**src/rtl/mem_stage_pipe_if.sv**
```systemverilog
// Execute-side op bundle, RAM req/ack bus, MMR write port and writeback bundle of the memory stage.
interface mem_stage_pipe_if #(
  parameter int unsigned XLEN = 32
);
  // execute -> memory stage
  logic            in_valid;
  logic            in_ready;
  logic [2:0]      mem_op;
  logic            mem_unsigned;
  logic [XLEN-1:0] addr;
  logic [XLEN-1:0] store_data;
  logic [4:0]      rd_addr;
  logic [XLEN-1:0] rd_data;
  logic            rd_we;
  logic            mmr_we_in;
  // RAM port
  logic            ram_req;
  logic            ram_we;
  logic [XLEN-1:0] ram_addr;
  logic [XLEN-1:0] ram_wdata;
  logic [3:0]      ram_be;
  logic [XLEN-1:0] ram_rdata;
  logic            ram_ack;
  // MMR write port
  logic            mmr_we;
  logic [XLEN-1:0] mmr_addr;
  logic [XLEN-1:0] mmr_wdata;
  // writeback and error strobes
  logic            wb_valid;
  logic [4:0]      wb_rd_addr;
  logic [XLEN-1:0] wb_rd_data;
  logic            wb_rd_we;
  logic            err_misalign;
  logic            err_bus;

  // memory stage view
  modport slave (
    input  in_valid, mem_op, mem_unsigned, addr, store_data, rd_addr, rd_data, rd_we,
           mmr_we_in, ram_rdata, ram_ack,
    output in_ready, ram_req, ram_we, ram_addr, ram_wdata, ram_be, mmr_we, mmr_addr,
           mmr_wdata, wb_valid, wb_rd_addr, wb_rd_data, wb_rd_we, err_misalign, err_bus
  );

  // surrounding pipeline / memory view
  modport master (
    output in_valid, mem_op, mem_unsigned, addr, store_data, rd_addr, rd_data, rd_we,
           mmr_we_in, ram_rdata, ram_ack,
    input  in_ready, ram_req, ram_we, ram_addr, ram_wdata, ram_be, mmr_we, mmr_addr,
           mmr_wdata, wb_valid, wb_rd_addr, wb_rd_data, wb_rd_we, err_misalign, err_bus
  );
endinterface

```
**src/rtl/mem_stage_pipe.sv**
```systemverilog
// Registered memory stage: RAM loads/stores over req/ack with timeout, MMR/NoC writes, writeback.
module mem_stage_pipe #(
  parameter int unsigned     XLEN          = 32,
  parameter logic [XLEN-1:0] RAM_TOP       = XLEN'(32'h0000_3FFF),
  parameter logic [XLEN-1:0] MMR_BASE      = XLEN'(32'h0000_4000),
  parameter logic [XLEN-1:0] MMR_TOP       = XLEN'(32'h0000_400F),
  parameter logic [XLEN-1:0] NOC_FLAG_ADDR = XLEN'(32'h0000_4010),
  parameter int unsigned     TIMEOUT       = 16
) (
  input logic             clk,
  input logic             reset,
  mem_stage_pipe_if.slave bus
);

  localparam int unsigned     CNT_W    = $clog2(TIMEOUT + 1);
  localparam logic [CNT_W-1:0] CNT_LAST = CNT_W'(TIMEOUT - 1);
  localparam logic [XLEN-1:0] NOC_END  = NOC_FLAG_ADDR + XLEN'(3);

  localparam logic [2:0] OP_NONE = 3'b000;
  localparam logic [2:0] OP_LW   = 3'b001;
  localparam logic [2:0] OP_SW   = 3'b010;
  localparam logic [2:0] OP_NOC  = 3'b011;
  localparam logic [2:0] OP_SB   = 3'b100;
  localparam logic [2:0] OP_LH   = 3'b101;
  localparam logic [2:0] OP_SH   = 3'b110;

  typedef enum logic [0:0] {ST_IDLE, ST_WAIT} state_e;

  state_e          state_q, state_d;
  logic [CNT_W-1:0] cnt_q, cnt_d;
  logic            in_ready_q, in_ready_d;
  logic            ram_req_q, ram_req_d;
  logic            ram_we_q, ram_we_d;
  logic [XLEN-1:0] ram_addr_q, ram_addr_d;
  logic [XLEN-1:0] ram_wdata_q, ram_wdata_d;
  logic [3:0]      ram_be_q, ram_be_d;
  logic            mmr_we_q, mmr_we_d;
  logic [XLEN-1:0] mmr_addr_q, mmr_addr_d;
  logic [XLEN-1:0] mmr_wdata_q, mmr_wdata_d;
  logic            wb_valid_q, wb_valid_d;
  logic [4:0]      wb_rd_addr_q, wb_rd_addr_d;
  logic [XLEN-1:0] wb_rd_data_q, wb_rd_data_d;
  logic            wb_rd_we_q, wb_rd_we_d;
  logic            err_misalign_q, err_misalign_d;
  logic            err_bus_q, err_bus_d;
  // op context kept for the duration of a RAM access
  logic [2:0]      lat_op_q, lat_op_d;
  logic [1:0]      lat_lo_q, lat_lo_d;
  logic            lat_uns_q, lat_uns_d;
  logic            lat_rd_we_q, lat_rd_we_d;

  logic            op_store, misaligned, in_ram, in_mmr, in_noc;
  logic [3:0]      be_c;
  logic [XLEN-1:0] wdata_c;
  logic [7:0]      ld_byte;
  logic [15:0]     ld_half;
  logic [XLEN-1:0] load_data;

  // Decode of the op presented by execute.
  assign op_store   = (bus.mem_op == OP_SW) || (bus.mem_op == OP_SB) || (bus.mem_op == OP_SH);
  assign misaligned = (((bus.mem_op == OP_LW) || (bus.mem_op == OP_SW)) && (bus.addr[1:0] != 2'b00))
                   || (((bus.mem_op == OP_LH) || (bus.mem_op == OP_SH)) && bus.addr[0]);
  assign in_ram     = (bus.addr <= RAM_TOP);
  assign in_mmr     = (bus.addr >= MMR_BASE) && (bus.addr <= MMR_TOP);
  assign in_noc     = (bus.addr >= NOC_FLAG_ADDR) && (bus.addr <= NOC_END);

  // Byte enables and lane-replicated write data for the store width.
  always_comb begin
    be_c    = 4'b1111;
    wdata_c = bus.store_data;
    if (bus.mem_op == OP_SB) begin
      be_c    = 4'b0001 << bus.addr[1:0];
      wdata_c = {(XLEN/8){bus.store_data[7:0]}};
    end else if (bus.mem_op == OP_SH) begin
      be_c    = 4'b0011 << bus.addr[1:0];
      wdata_c = {(XLEN/16){bus.store_data[15:0]}};
    end
  end

  // Lane select and sign/zero extension of returned read data.
  always_comb begin
    case (lat_lo_q)
      2'd0:    ld_byte = bus.ram_rdata[7:0];
      2'd1:    ld_byte = bus.ram_rdata[15:8];
      2'd2:    ld_byte = bus.ram_rdata[23:16];
      default: ld_byte = bus.ram_rdata[31:24];
    endcase
    ld_half = lat_lo_q[1] ? bus.ram_rdata[31:16] : bus.ram_rdata[15:0];
    if (lat_op_q == OP_LW) begin
      load_data = bus.ram_rdata;
    end else if (lat_op_q == OP_LH) begin
      load_data = {{(XLEN-16){ld_half[15] & ~lat_uns_q}}, ld_half};
    end else begin
      load_data = {{(XLEN-8){ld_byte[7] & ~lat_uns_q}}, ld_byte};
    end
  end

  // Next-state and next-output logic; strobes default low, everything else holds.
  always_comb begin
    state_d        = state_q;
    cnt_d          = cnt_q;
    ram_req_d      = ram_req_q;
    ram_we_d       = ram_we_q;
    ram_addr_d     = ram_addr_q;
    ram_wdata_d    = ram_wdata_q;
    ram_be_d       = ram_be_q;
    mmr_we_d       = 1'b0;
    mmr_addr_d     = mmr_addr_q;
    mmr_wdata_d    = mmr_wdata_q;
    wb_valid_d     = 1'b0;
    wb_rd_addr_d   = wb_rd_addr_q;
    wb_rd_data_d   = wb_rd_data_q;
    wb_rd_we_d     = wb_rd_we_q;
    err_misalign_d = 1'b0;
    err_bus_d      = 1'b0;
    lat_op_d       = lat_op_q;
    lat_lo_d       = lat_lo_q;
    lat_uns_d      = lat_uns_q;
    lat_rd_we_d    = lat_rd_we_q;

    case (state_q)
      ST_IDLE: begin
        if (bus.in_valid) begin
          wb_rd_addr_d = bus.rd_addr;
          wb_rd_data_d = '0;
          wb_rd_we_d   = 1'b0;
          if (bus.mem_op == OP_NONE) begin
            wb_valid_d   = 1'b1;
            wb_rd_data_d = bus.rd_data;
            wb_rd_we_d   = bus.rd_we;
          end else if (bus.mem_op == OP_NOC) begin
            wb_valid_d = 1'b1;
            if (in_mmr) begin
              mmr_we_d    = bus.mmr_we_in;
              mmr_addr_d  = bus.addr;
              mmr_wdata_d = bus.store_data;
            end else if (in_noc) begin
              mmr_we_d    = bus.mmr_we_in;
              mmr_addr_d  = NOC_FLAG_ADDR;
              mmr_wdata_d = XLEN'(1);
            end else begin
              err_bus_d = 1'b1;
            end
          end else if (misaligned) begin
            wb_valid_d     = 1'b1;
            err_misalign_d = 1'b1;
          end else if (!in_ram) begin
            wb_valid_d = 1'b1;
            err_bus_d  = 1'b1;
          end else begin
            ram_req_d   = 1'b1;
            ram_we_d    = op_store;
            ram_addr_d  = {bus.addr[XLEN-1:2], 2'b00};
            ram_be_d    = be_c;
            ram_wdata_d = wdata_c;
            lat_op_d    = bus.mem_op;
            lat_lo_d    = bus.addr[1:0];
            lat_uns_d   = bus.mem_unsigned;
            lat_rd_we_d = bus.rd_we;
            cnt_d       = '0;
            state_d     = ST_WAIT;
          end
        end
      end
      ST_WAIT: begin
        if (bus.ram_ack) begin
          ram_req_d  = 1'b0;
          wb_valid_d = 1'b1;
          state_d    = ST_IDLE;
          if (ram_we_q) begin
            wb_rd_data_d = '0;
            wb_rd_we_d   = 1'b0;
          end else begin
            wb_rd_data_d = load_data;
            wb_rd_we_d   = lat_rd_we_q;
          end
        end else if (cnt_q == CNT_LAST) begin
          ram_req_d    = 1'b0;
          err_bus_d    = 1'b1;
          wb_valid_d   = 1'b1;
          wb_rd_data_d = '0;
          wb_rd_we_d   = 1'b0;
          state_d      = ST_IDLE;
        end else begin
          cnt_d = cnt_q + CNT_W'(1);
        end
      end
      default: state_d = ST_IDLE;
    endcase

    in_ready_d = (state_d == ST_IDLE);
  end

  // State and output registers with synchronous reset.
  always_ff @(posedge clk) begin
    if (reset) begin
      state_q        <= ST_IDLE;
      cnt_q          <= '0;
      in_ready_q     <= 1'b1;
      ram_req_q      <= 1'b0;
      ram_we_q       <= 1'b0;
      ram_addr_q     <= '0;
      ram_wdata_q    <= '0;
      ram_be_q       <= '0;
      mmr_we_q       <= 1'b0;
      mmr_addr_q     <= '0;
      mmr_wdata_q    <= '0;
      wb_valid_q     <= 1'b0;
      wb_rd_addr_q   <= '0;
      wb_rd_data_q   <= '0;
      wb_rd_we_q     <= 1'b0;
      err_misalign_q <= 1'b0;
      err_bus_q      <= 1'b0;
      lat_op_q       <= '0;
      lat_lo_q       <= '0;
      lat_uns_q      <= 1'b0;
      lat_rd_we_q    <= 1'b0;
    end else begin
      state_q        <= state_d;
      cnt_q          <= cnt_d;
      in_ready_q     <= in_ready_d;
      ram_req_q      <= ram_req_d;
      ram_we_q       <= ram_we_d;
      ram_addr_q     <= ram_addr_d;
      ram_wdata_q    <= ram_wdata_d;
      ram_be_q       <= ram_be_d;
      mmr_we_q       <= mmr_we_d;
      mmr_addr_q     <= mmr_addr_d;
      mmr_wdata_q    <= mmr_wdata_d;
      wb_valid_q     <= wb_valid_d;
      wb_rd_addr_q   <= wb_rd_addr_d;
      wb_rd_data_q   <= wb_rd_data_d;
      wb_rd_we_q     <= wb_rd_we_d;
      err_misalign_q <= err_misalign_d;
      err_bus_q      <= err_bus_d;
      lat_op_q       <= lat_op_d;
      lat_lo_q       <= lat_lo_d;
      lat_uns_q      <= lat_uns_d;
      lat_rd_we_q    <= lat_rd_we_d;
    end
  end

  assign bus.in_ready     = in_ready_q;
  assign bus.ram_req      = ram_req_q;
  assign bus.ram_we       = ram_we_q;
  assign bus.ram_addr     = ram_addr_q;
  assign bus.ram_wdata    = ram_wdata_q;
  assign bus.ram_be       = ram_be_q;
  assign bus.mmr_we       = mmr_we_q;
  assign bus.mmr_addr     = mmr_addr_q;
  assign bus.mmr_wdata    = mmr_wdata_q;
  assign bus.wb_valid     = wb_valid_q;
  assign bus.wb_rd_addr   = wb_rd_addr_q;
  assign bus.wb_rd_data   = wb_rd_data_q;
  assign bus.wb_rd_we     = wb_rd_we_q;
  assign bus.err_misalign = err_misalign_q;
  assign bus.err_bus      = err_bus_q;

endmodule

```
**src/flat_wrapper.sv**
```systemverilog
// flat-port wrapper written by rule: the top's interface ports become plain ports
module mem_stage_pipe_flat 
#(
  parameter int unsigned     XLEN          = 32,
  parameter logic [XLEN-1:0] RAM_TOP       = XLEN'(32'h0000_3FFF),
  parameter logic [XLEN-1:0] MMR_BASE      = XLEN'(32'h0000_4000),
  parameter logic [XLEN-1:0] MMR_TOP       = XLEN'(32'h0000_400F),
  parameter logic [XLEN-1:0] NOC_FLAG_ADDR = XLEN'(32'h0000_4010),
  parameter int unsigned     TIMEOUT       = 16
)
  (clk, reset, bus_in_valid, bus_mem_op, bus_mem_unsigned, bus_addr, bus_store_data, bus_rd_addr, bus_rd_data, bus_rd_we, bus_mmr_we_in, bus_ram_rdata, bus_ram_ack, bus_in_ready, bus_ram_req, bus_ram_we, bus_ram_addr, bus_ram_wdata, bus_ram_be, bus_mmr_we, bus_mmr_addr, bus_mmr_wdata, bus_wb_valid, bus_wb_rd_addr, bus_wb_rd_data, bus_wb_rd_we, bus_err_misalign, bus_err_bus);
  mem_stage_pipe_if #(.XLEN(XLEN)) bus_i ();
  input logic clk;
  input logic reset;
  input wire logic [$bits(bus_i.in_valid)-1:0] bus_in_valid;
  input wire logic [$bits(bus_i.mem_op)-1:0] bus_mem_op;
  input wire logic [$bits(bus_i.mem_unsigned)-1:0] bus_mem_unsigned;
  input wire logic [$bits(bus_i.addr)-1:0] bus_addr;
  input wire logic [$bits(bus_i.store_data)-1:0] bus_store_data;
  input wire logic [$bits(bus_i.rd_addr)-1:0] bus_rd_addr;
  input wire logic [$bits(bus_i.rd_data)-1:0] bus_rd_data;
  input wire logic [$bits(bus_i.rd_we)-1:0] bus_rd_we;
  input wire logic [$bits(bus_i.mmr_we_in)-1:0] bus_mmr_we_in;
  input wire logic [$bits(bus_i.ram_rdata)-1:0] bus_ram_rdata;
  input wire logic [$bits(bus_i.ram_ack)-1:0] bus_ram_ack;
  output wire logic [$bits(bus_i.in_ready)-1:0] bus_in_ready;
  output wire logic [$bits(bus_i.ram_req)-1:0] bus_ram_req;
  output wire logic [$bits(bus_i.ram_we)-1:0] bus_ram_we;
  output wire logic [$bits(bus_i.ram_addr)-1:0] bus_ram_addr;
  output wire logic [$bits(bus_i.ram_wdata)-1:0] bus_ram_wdata;
  output wire logic [$bits(bus_i.ram_be)-1:0] bus_ram_be;
  output wire logic [$bits(bus_i.mmr_we)-1:0] bus_mmr_we;
  output wire logic [$bits(bus_i.mmr_addr)-1:0] bus_mmr_addr;
  output wire logic [$bits(bus_i.mmr_wdata)-1:0] bus_mmr_wdata;
  output wire logic [$bits(bus_i.wb_valid)-1:0] bus_wb_valid;
  output wire logic [$bits(bus_i.wb_rd_addr)-1:0] bus_wb_rd_addr;
  output wire logic [$bits(bus_i.wb_rd_data)-1:0] bus_wb_rd_data;
  output wire logic [$bits(bus_i.wb_rd_we)-1:0] bus_wb_rd_we;
  output wire logic [$bits(bus_i.err_misalign)-1:0] bus_err_misalign;
  output wire logic [$bits(bus_i.err_bus)-1:0] bus_err_bus;
  assign bus_i.in_valid = bus_in_valid;
  assign bus_i.mem_op = bus_mem_op;
  assign bus_i.mem_unsigned = bus_mem_unsigned;
  assign bus_i.addr = bus_addr;
  assign bus_i.store_data = bus_store_data;
  assign bus_i.rd_addr = bus_rd_addr;
  assign bus_i.rd_data = bus_rd_data;
  assign bus_i.rd_we = bus_rd_we;
  assign bus_i.mmr_we_in = bus_mmr_we_in;
  assign bus_i.ram_rdata = bus_ram_rdata;
  assign bus_i.ram_ack = bus_ram_ack;
  assign bus_in_ready = bus_i.in_ready;
  assign bus_ram_req = bus_i.ram_req;
  assign bus_ram_we = bus_i.ram_we;
  assign bus_ram_addr = bus_i.ram_addr;
  assign bus_ram_wdata = bus_i.ram_wdata;
  assign bus_ram_be = bus_i.ram_be;
  assign bus_mmr_we = bus_i.mmr_we;
  assign bus_mmr_addr = bus_i.mmr_addr;
  assign bus_mmr_wdata = bus_i.mmr_wdata;
  assign bus_wb_valid = bus_i.wb_valid;
  assign bus_wb_rd_addr = bus_i.wb_rd_addr;
  assign bus_wb_rd_data = bus_i.wb_rd_data;
  assign bus_wb_rd_we = bus_i.wb_rd_we;
  assign bus_err_misalign = bus_i.err_misalign;
  assign bus_err_bus = bus_i.err_bus;
  mem_stage_pipe #(.XLEN(XLEN), .RAM_TOP(RAM_TOP), .MMR_BASE(MMR_BASE), .MMR_TOP(MMR_TOP), .NOC_FLAG_ADDR(NOC_FLAG_ADDR), .TIMEOUT(TIMEOUT)) u_core (.clk(clk), .reset(reset), .bus(bus_i));
endmodule
```
**config.mk**
```make
export PLATFORM = ihp-sg13g2
export DESIGN_NAME = mem_stage_pipe_flat
export DESIGN_NICKNAME = d
export VERILOG_FILES = /design/src/rtl/mem_stage_pipe_if.sv /design/src/rtl/mem_stage_pipe.sv /design/src/flat_wrapper.sv
export SDC_FILE = /design/constraint.sdc
export NUM_CORES = 1
export LEC_CHECK = 0
export ABC_AREA = 1
export BUFFER_PORTS_ARGS = -buffer_cell sg13g2_buf_2
export CAP_MARGIN = 0
export CORE_MARGIN = 20
export CORE_UTILIZATION = 51
export DETAILED_ROUTE_END_ITERATION = 8
export PLACE_DENSITY = 0.85
export SKIP_LAST_GASP = 1
export SLEW_MARGIN = 20
export SYNTH_ARGS = -nofsm -noshare
export SYNTH_HDL_FRONTEND = slang
export SYNTH_SLANG_ARGS = --single-unit
```
**constraint.sdc**
```tcl
create_clock -name clk -period 1.2 [get_ports clk]
set_clock_uncertainty 0.05 [all_clocks]
set_input_delay 0.12 -clock clk [delete_from_list [all_inputs] [get_ports clk]]
set_output_delay 0.12 -clock clk [all_outputs]
set_load 0.01 [all_outputs]
```
==> impl_metrics.ini, run 1 <==
[run_status]
outcome = finished with violations
violations = fanout limit, setup timing

[timing]
slew_headroom_pct = 91.3
fin_ws_ns = -0.141
tightest_slew_ns = 0.218
drv_slew = 0
fin_crit_sh_pct = 112
hold_viol_final = 0
min_period_ns = 1.34
drv_fanout = 1
max_freq_mhz = 746
rsz0062_at_grt = true
setup_viol = 26
hold-worst-slack_ns = 0.00275

[final_layout]
drive_above_1_share_pct = 32.4
post-route-cell-area_mm2 = 0.0256
nets = 2029
most-common-layout-cells = 323 x buf_2, 162 x tiehi, 154 x dfrbpq_1
synthToLayoutAreaGrowth_pct = 52.2
antennaDiodeCount = 0
final_common_cell = buf_2

[global_route]
grt_usage_pct = 14.4
grt_pass1_vias = 10500
antenna_found_initial = 0
grt_start_max_net_pins = 17
overflow = 0
grt_pass1_wl_um = 78800

[setup_path]
cp.arrival_ns = 1.54
crit_path_start_kind = flip-flop
worstReg2RegStart = u_core.lat_lo_q[1]
r2r_slack_ns = -0.14
cp_max_fo = 7
endpoint_kind = flip-flop
crit_start = u_core.lat_lo_q[1]
crit_type = flip-flop to flip-flop
required_ns = 1.40
timing.rr.end = u_core.bus.wb_rd_data[0]
ff2ff_path_depth = 10

[cts]
cts_tree = built
clockBufferDepth = 3
clk_latency_ns = 0.37
htree_levels = 5
cts_root_buf = buf_8
cts.clk_slew.worst_paths_ns = 0.03
cts_sinks = 162
cts_buffers = 49

[floorplan]
die_x_um = 222
row_count = 47
ioPinCount = 320
dieArea_mm2 = 0.0491
core-area_mm2 = 0.0322
nWellTaps = 0
start_util_pct = 52.2
die_h_um = 222

[yosys]
ys_ff_latch = 162
synthCells = 1133
yosysSeqAreaShare_pct = 47.2
avgSynthCellArea_um2 = 14.9
synth_area_mm2 = 0.0168
synth_comb_area_leader = simple AND/OR/NAND/NOR gates
synth_compound_area_share_pct = 15.1
synth_cell_type_count = 31
synth_xor_area_share_pct = 0.0863
yosys_warnings = 1
synthSimpleGateAreaFrac_pct = 26.6
synthFlopType = dfrbpq_1
synthMuxAreaShare_pct = 0

[place]
place_area_mm2 = 0.0214
gp_congestion = 0.604
place_hpwl_um = 37000
io_buffers = 291
pre_cts_slack_ns = -0.109

[power]
power_frac_seq_pct = 51.1
vdd_drop_max_v = 0.0133
clock_power_share_pct = 40.5
intPower_mw = 11.9
p_comb_share_pct = 8.4
p_switching_mw = 2.63
cellLeakagePower_nw = 667
swShare_pct = 18.1
power_density_mw_per_mm2 = 568

[worst_hold_path]
hold_path.startpoint = reset
hold_end = u_core.bus.err_misalign
hp-class = input port to flip-flop
hold_depth = 3

[routing]
ant_nets = 0
via_count = 11100
totalWireLength_um = 58800
drt_pass1_iterations = 5
drc = 0
wl_per_cell_um = 31.2
drt_iter0_markers = 1046
viasPerCell = 5.90

[run]
cap_violations = 0
==> Yosys cell counts (4+ instances only) <==
master | n | share of area (%)
buf_1 | 50 | 2.2
nand2_1 | 161 | 6.9
a21oi_2 | 30 | 2.6
and3_1 | 19 | 1.4
nor3_1 | 45 | 2.4
a21oi_1 | 144 | 7.8
a21o_1 | 8 | 0.60
buf_2 | 11 | 0.59
nor2_2 | 37 | 2.4
inv_1 | 67 | 2.2
nor2b_1 | 5 | 0.27
nand2_2 | 43 | 2.8
o21ai_1 | 73 | 3.9
nor2_1 | 143 | 6.2
dfrbpq_1 | 162 | 47
inv_2 | 5 | 0.22
buf_4 | 17 | 1.5
buf_8 | 29 | 4.1
nand3_1 | 46 | 2.5
nand2b_1 | 20 | 1.1
a22oi_1 | 4 | 0.26
==> layer usage <==
metal | track usage [%] | routed length (um)
Metal2 | 36.0 | 27500
Metal3 | 20.8 | 23200
Metal5 | 0 | 176
Metal4 | 2.83 | 7810
==> worst max-delay path by stage <==
stage | end | slack [ns]
2_1_floorplan | u_core.bus.wb_rd_data[22] | 0.07
3_3_place_gp | u_core.bus.ram_addr[27] | -0.06
3_5_place_dp | u_core.bus.ram_addr[10] | -0.11
4_1_cts | u_core.bus.wb_rd_data[31] | -0.03
5_1_grt | u_core.bus.wb_rd_data[1] | -0.16
6_report | u_core.bus.wb_rd_data[0] | -0.14
==> metrics by stage <==
stage / cells / power (mW) / util, % / TNS (ns)
3_5_place_dp: 1679 / 8.29 / 66.3 / -6.39
6_report: 1886 / 14.5 / 79.5 / -1.52
2_1_floorplan: 1321 / 7.90 / - / 0
4_1_cts: 1846 / 14.3 / 76.8 / -0.0857
5_1_grt: 1886 / 14.8 / 79.5 / -2.51
3_3_place_gp: 1678 / 8.27 / 66.2 / -2.35
==> timing repair <==
action / CTS / global route
hold endpoints to repair: 95 / 0
setup buffers: 2 / 41
endpoints found under the setup margin: 9 / 77
hold buffers: 114 / 0
resized for setup: 3 / 94
pin swaps: 2 / 29
==> worst max-delay path, stage by stage (launching register included) <==
cell,delay (ns)
dfrbpq_2,0.21
buf_4,0.09
buf_8,0.08
buf_1,0.12
o21ai_1,0.20
nand2_1,0.09
o21ai_1,0.08
nand2_1,0.09
nand2_1,0.05
nand2_1,0.07
a21oi_2,0.08
==> layout make-up <==
class,instances,area (um2)
clock inverters,2,10.9
repair buffers,621,7010
multi-input cells,787,7290
fillers,1201,6620
inverters,75,461
tie cells,190,1380
flip-flops and latches,162,7950
clock buffers,49,1500
==> power groups by stage <==
stage / sequential, mW / combinational, mW / clock, mW
floorplan: 7.49 / 0.419 / 0
global placement: 7.47 / 0.798 / 0
detailed placement: 7.48 / 0.816 / 0
CTS: 7.42 / 1.05 / 5.83
global route: 7.42 / 1.30 / 6.12
finish: 7.42 / 1.23 / 5.89
==> cell families (layout without fill, tap and decap cells) <==
kind of cell           after synthesis  count (layout)
AO/OA/AOI/OAI                      259             259
XOR/XNOR                             1               1
flip-flops                         162             162
other                                2             190
AND/OR/NAND/NOR                    527             527
buffers and inverters              182             747
==> sequential cells by signal, summed over array words and instances (netlist names), 4 cells and up <==
register	cells
u_core.bus.ram_wdata	32
u_core.bus.mmr_wdata	32
u_core.bus.ram_be	4
u_core.bus.mmr_addr	6
u_core.cnt_q	5
u_core.bus.wb_rd_addr	5
u_core.bus.wb_rd_data	32
u_core.bus.ram_addr	30
Note: power is estimated with default switching activity, not from simulation.
==> run 2: changes to the inputs <==
--- a/config.mk
+++ b/config.mk
@@ -8,6 +8,7 @@
 export ABC_AREA = 1
 export BUFFER_PORTS_ARGS = -buffer_cell sg13g2_buf_2
 export CAP_MARGIN = 0
+export CORE_ASPECT_RATIO = 0.9
 export CORE_MARGIN = 20
 export CORE_UTILIZATION = 51
 export DETAILED_ROUTE_END_ITERATION = 8
==> constraint.sdc (replaced) <==
create_clock -name clk -period 1.65 [get_ports clk]
set_clock_uncertainty 0.05 [all_clocks]
set_input_delay 0.165 -clock clk [delete_from_list [all_inputs] [get_ports clk]]
set_output_delay 0.165 -clock clk [all_outputs]
set_load 0.01 [all_outputs]
==> impl_metrics.ini, run 2 (same netlist as run 1, synthesis figures left out) <==
[run_status]
outcome = finished with violations
violations = fanout limit

[timing]
max_freq_mhz = 632
tns_ns = 0
hold_viol_final = 0
setup_viol = 0
slew_headroom_pct = 85.5
fin_crit_sh_pct = 95.8
rsz0062_at_grt = false
drv_fanout = 1
drv_slew = 0
min_period_ns = 1.58
tightest_slew_ns = 0.363

[routing]
ant_nets = 0
via_count = 9740
viasPerCell = 5.56
wl_per_cell_um = 27.6
drc = 0
drt_iter0_markers = 667
drt_pass1_iterations = 4
totalWireLength_um = 48400

[run]
cap_violations = 0

[setup_path]
required_ns = 1.85
endpoint_kind = flip-flop
crit_path_start_kind = input port
critPathSlowestCell = dlygate4sd3_1
path_common_cell = nor2_2
worstReg2RegStart = u_core.cnt_q[2]
path_buf_inv = 4
crit_start = bus_addr[11]
cp.arrival_ns = 1.78
crit_type = input port to flip-flop
slowest_delay_ns = 0.38
cp_max_fo = 8
cpLargestDelayFamily = buffers and inverters
path_cells = dlygate4sd3_1 > buf_2 > nor2_1 > nand2_1 > nor2_2 > nor2_2 > nor2_2 > buf_1 > buf_1 > nand3_1 > nand3_1 > nand2_1 > nor2_1

[place]
io_buffers = 291
place_hpwl_um = 36500
gp_congestion = 0.632
placed_cells = 1630

[floorplan]
die_h_um = 212
dieArea_mm2 = 0.0491
nWellTaps = 0
start_util_pct = 53.0
row_count = 44
core-area_mm2 = 0.0318
die_x_um = 231
ioPinCount = 320

[cts]
cts_tree = built
cts_buffers = 49
cts.clk_slew.worst_paths_ns = 0.03
cts_root_buf = buf_8
clk_latency_ns = 0.37
cts_sinks = 162
htree_levels = 5
clockBufferDepth = 3

[power]
p_total_mw = 10.3
cellLeakagePower_nw = 714
power_frac_seq_pct = 52.2
intPower_mw = 8.55
power_density_mw_per_mm2 = 446
clock_power_share_pct = 41.0
p_comb_share_pct = 6.8
vdd_drop_max_v = 0.0107
swShare_pct = 17.2
p_switching_mw = 1.77

[global_route]
antenna_found_initial = 0
grt_pass1_vias = 9630
grt_usage_pct = 12.8
grt_pass1_wl_um = 71500
overflow = 0
grt_start_max_net_pins = 17

[worst_hold_path]
hp-class = input port to flip-flop
hold_path.startpoint = bus_addr[1]

[final_layout]
final_cells = 1753
multi_input_area_mm2 = 0.00704
drive_above_1_share_pct = 27.3
antennaDiodeCount = 0
nets = 1896
seqCellArea_mm2 = 0.00794
synthToLayoutAreaGrowth_pct = 37.4
most-common-layout-cells = 300 x buf_2, 162 x dfrbpq_1, 162 x tiehi
fillerInstances = 1454
final_common_cell = buf_2
[run 2: what timing repair did]
item	CTS	global route
endpoints found under the hold margin	75	2
endpoints found under the setup margin	0	1
setup buffers	0	0
hold buffers	70	2
gates resized for setup	0	1
[run 2: power by group through the flow]
| stage | sequential [mW] | clock (mW) | combinational [mW] |
|---|---|---|---|
| final | 5.39 | 4.23 | 0.699 |
| after global routing | 5.39 | 4.44 | 0.758 |
| after global placement | 5.43 | 0 | 0.536 |
| after detailed placement | 5.44 | 0 | 0.550 |
| after floorplan | 5.44 | 0 | 0.305 |
| after CTS | 5.39 | 4.24 | 0.657 |
[run 2: path summary, 6_finish.rpt]
check,endpoint,depth (start not counted),slack (ns)
worst max-delay path,u_core.bus.mmr_wdata[22],13,0.07
worst min register to register,u_core.bus.ram_addr[21],1,0.23
worst min-delay path,u_core.lat_lo_q[1],3,0.01
worst max register to register,u_core.bus.wb_rd_data[26],9,0.11
[run 2: final cells by class]
| class | count | share of cell area, % |
|---|---|---|
| timing repair buffer | 488 | 20.8 |
| clock inverter | 2 | 0.0471 |
| tie | 190 | 5.96 |
| inverter | 75 | 1.94 |
| clock buffer | 49 | 6.50 |
| sequential | 162 | 34.3 |
| multi-input combinational | 787 | 30.4 |
[run 2: tightest hold or removal path, stage by stage]
cell and delay (ns):
buf_2 0.10, o21ai_1 0.10, a21oi_1 0.03
[run 2: stage by stage]
step	area (um2)	hold WS, ns	setup slack (ns)	util (%)
floorplan	18200	0.211	0.519	-
global placement	20400	0.222	0.200	64.3
finish	23100	0.0105	0.0689	72.8
global route	23100	0.00663	0.00867	72.8
CTS	23100	0.000201	0.0908	72.7
detailed placement	20400	0.225	0.116	64.3
[run 2: layer usage]
metal / wire (um) / track usage, %
Metal2: 24500 / 32.0
Metal3: 20900 / 19.7
Metal4: 2820 / 0.851
Metal5: 210 / 0.161
==> run 3: changes to the inputs <==
--- a/config.mk
+++ b/config.mk
@@ -8,7 +8,6 @@
 export ABC_AREA = 1
 export BUFFER_PORTS_ARGS = -buffer_cell sg13g2_buf_2
 export CAP_MARGIN = 0
-export CORE_ASPECT_RATIO = 0.9
 export CORE_MARGIN = 20
 export CORE_UTILIZATION = 51
 export DETAILED_ROUTE_END_ITERATION = 8
==> impl_metrics.ini, run 3 (same netlist as run 1, synthesis figures left out) <==
[setup_path]
cp.arrival_ns = 1.77
timing.rr.end = u_core.bus.mmr_wdata[21]
path_cells = dlygate4sd3_1 > buf_2 > nor2_1 > nand2_1 > nor2_2 > nor2_2 > nor2_2 > buf_1 > buf_1 > nand3_1 > nand3_1 > nand2_1 > nor2_1
slowest_delay_ns = 0.37
crit_start = bus_addr[9]
worstReg2RegStart = u_core.state_q
ff2ff_path_depth = 10
path_common_cell = nor2_2
critPathSlowestCell = dlygate4sd3_1
cp_max_fo = 8
endpoint_kind = flip-flop
crit_end = u_core.bus.mmr_wdata[28]
r2r_slack_ns = 0.23
crit_path_start_kind = input port
required_ns = 1.85
crit_type = input port to flip-flop

[cts]
cts.clk_slew.worst_paths_ns = 0.02
cts_setup_buffers = 0
cts_tree = built
clockBufferDepth = 3
clk_latency_ns = 0.37
cts_resized = 0
cts_buffers = 49
cts_sinks = 162
htree_levels = 5
cts_root_buf = buf_8

[timing]
tightest_slew_ns = 0.435
min_period_ns = 1.57
fin_ws_ns = 0.0795
fin_crit_sh_pct = 95.2
setup_viol = 0
hold_viol_final = 0
drv_slew = 0
rsz0062_at_grt = false
drv_fanout = 1
max_freq_mhz = 637
slew_headroom_pct = 82.7
tns_ns = 0

[floorplan]
die_h_um = 222
core-area_mm2 = 0.0322
die_x_um = 222
row_count = 47
nWellTaps = 0
ioPinCount = 320
start_util_pct = 52.2
dieArea_mm2 = 0.0491

[final_layout]
post-route-cell-area_mm2 = 0.0233
final_common_cell = buf_2
fillerInstances = 1458
drive_above_1_share_pct = 26.9
final_util_pct = 72.2
nets = 1907
antennaDiodeCount = 0
most-common-layout-cells = 296 x buf_2, 162 x dfrbpq_1, 162 x tiehi
synthToLayoutAreaGrowth_pct = 38.4

[global_route]
grt_pass1_vias = 9647
overflow = 0
antenna_found_initial = 0
grt_pass1_wl_um = 70900
grt_usage_pct = 12.8
grt_start_max_net_pins = 17

[place]
place_area_mm2 = 0.0204
pre_cts_slack_ns = 0.115
gp_congestion = 0.605
io_buffers = 291
place_hpwl_um = 36800

[routing]
totalWireLength_um = 48500
drt_iter0_markers = 648
ant_nets = 0
wl_metal2_um = 24300
wl_per_cell_um = 27.5
viasPerCell = 5.51
metal3_length_um = 21000
via_count = 9712
drt_pass1_iterations = 5
wl_metal4_um = 3080
drc = 0

[run]
cap_violations = 0

[power]
vdd_drop_max_v = 0.00980
power_density_mw_per_mm2 = 444
cellLeakagePower_nw = 737

[run_status]
violations = fanout limit
outcome = finished with violations

[worst_hold_path]
hp-class = input port to flip-flop
[run 3: worst max-delay path, delay by kind of cell]
family / cells / cell delay (ns)
buf+inv: 4 / 0.89
simple gates: 9 / 0.72
[run 3: how the worst min path moves through the flow]
stage                       startpoint                         to  slack [ns]  depth (start not counted)
5_1_grt              bus_ram_rdata[29]  u_core.bus.wb_rd_data[29]      0.0003                          5
2_1_floorplan            bus_mmr_we_in          u_core.bus.mmr_we        0.21                          1
6_report                bus_rd_data[0]   u_core.bus.wb_rd_data[0]        0.02                          3
3_5_place_dp   u_core.bus.ram_addr[27]    u_core.bus.ram_addr[27]        0.23                          1
4_1_cts             bus_store_data[11]   u_core.bus.mmr_wdata[11]      0.0002                          5
3_3_place_gp   u_core.bus.ram_addr[19]    u_core.bus.ram_addr[19]        0.22                          1
[run 3: cell type report]
cell class                      instances  area (um2)  share of cell area (%)
Tie cell                              190        1380                    5.92
Clock buffer                           49        1500                    6.46
Clock inverter                          2        10.9                  0.0467
Timing Repair Buffer                  499        4970                    21.4
Sequential cell                       162        7940                    34.1
Inverter                               75         448                    1.92
Multi-Input combinational cell        787        7040                    30.2
[run 3: stage by stage]
stage | cells | hold WS (ns) | power, mW
floorplan | 1321 | 0.211 | 5.75
global placement | 1630 | 0.223 | 5.98
detailed placement | 1631 | 0.225 | 5.99
CTS | 1763 | 0.000221 | 10.3
global route | 1764 | 0.000309 | 10.6
finish | 1764 | 0.0160 | 10.3
[run 3: per-layer routing]
metal   GRT usage [%]  share of wire, %
Metal5              0             0.041
Metal4           1.07               6.4
Metal3           19.6                43
Metal2           32.0                50
[run 3: repair_timing]
action | in CTS | in global routing
hold endpoints to repair | 81 | 1
setup endpoints to repair | 0 | 0
hold buffers | 81 | 1
[run 3: report_power, final]
group | switching [mW] | internal [mW]
Sequential | 0.0200 | 5.37
Clock | 1.36 | 2.88
Combinational | 0.405 | 0.314
Total | 1.78 | 8.57
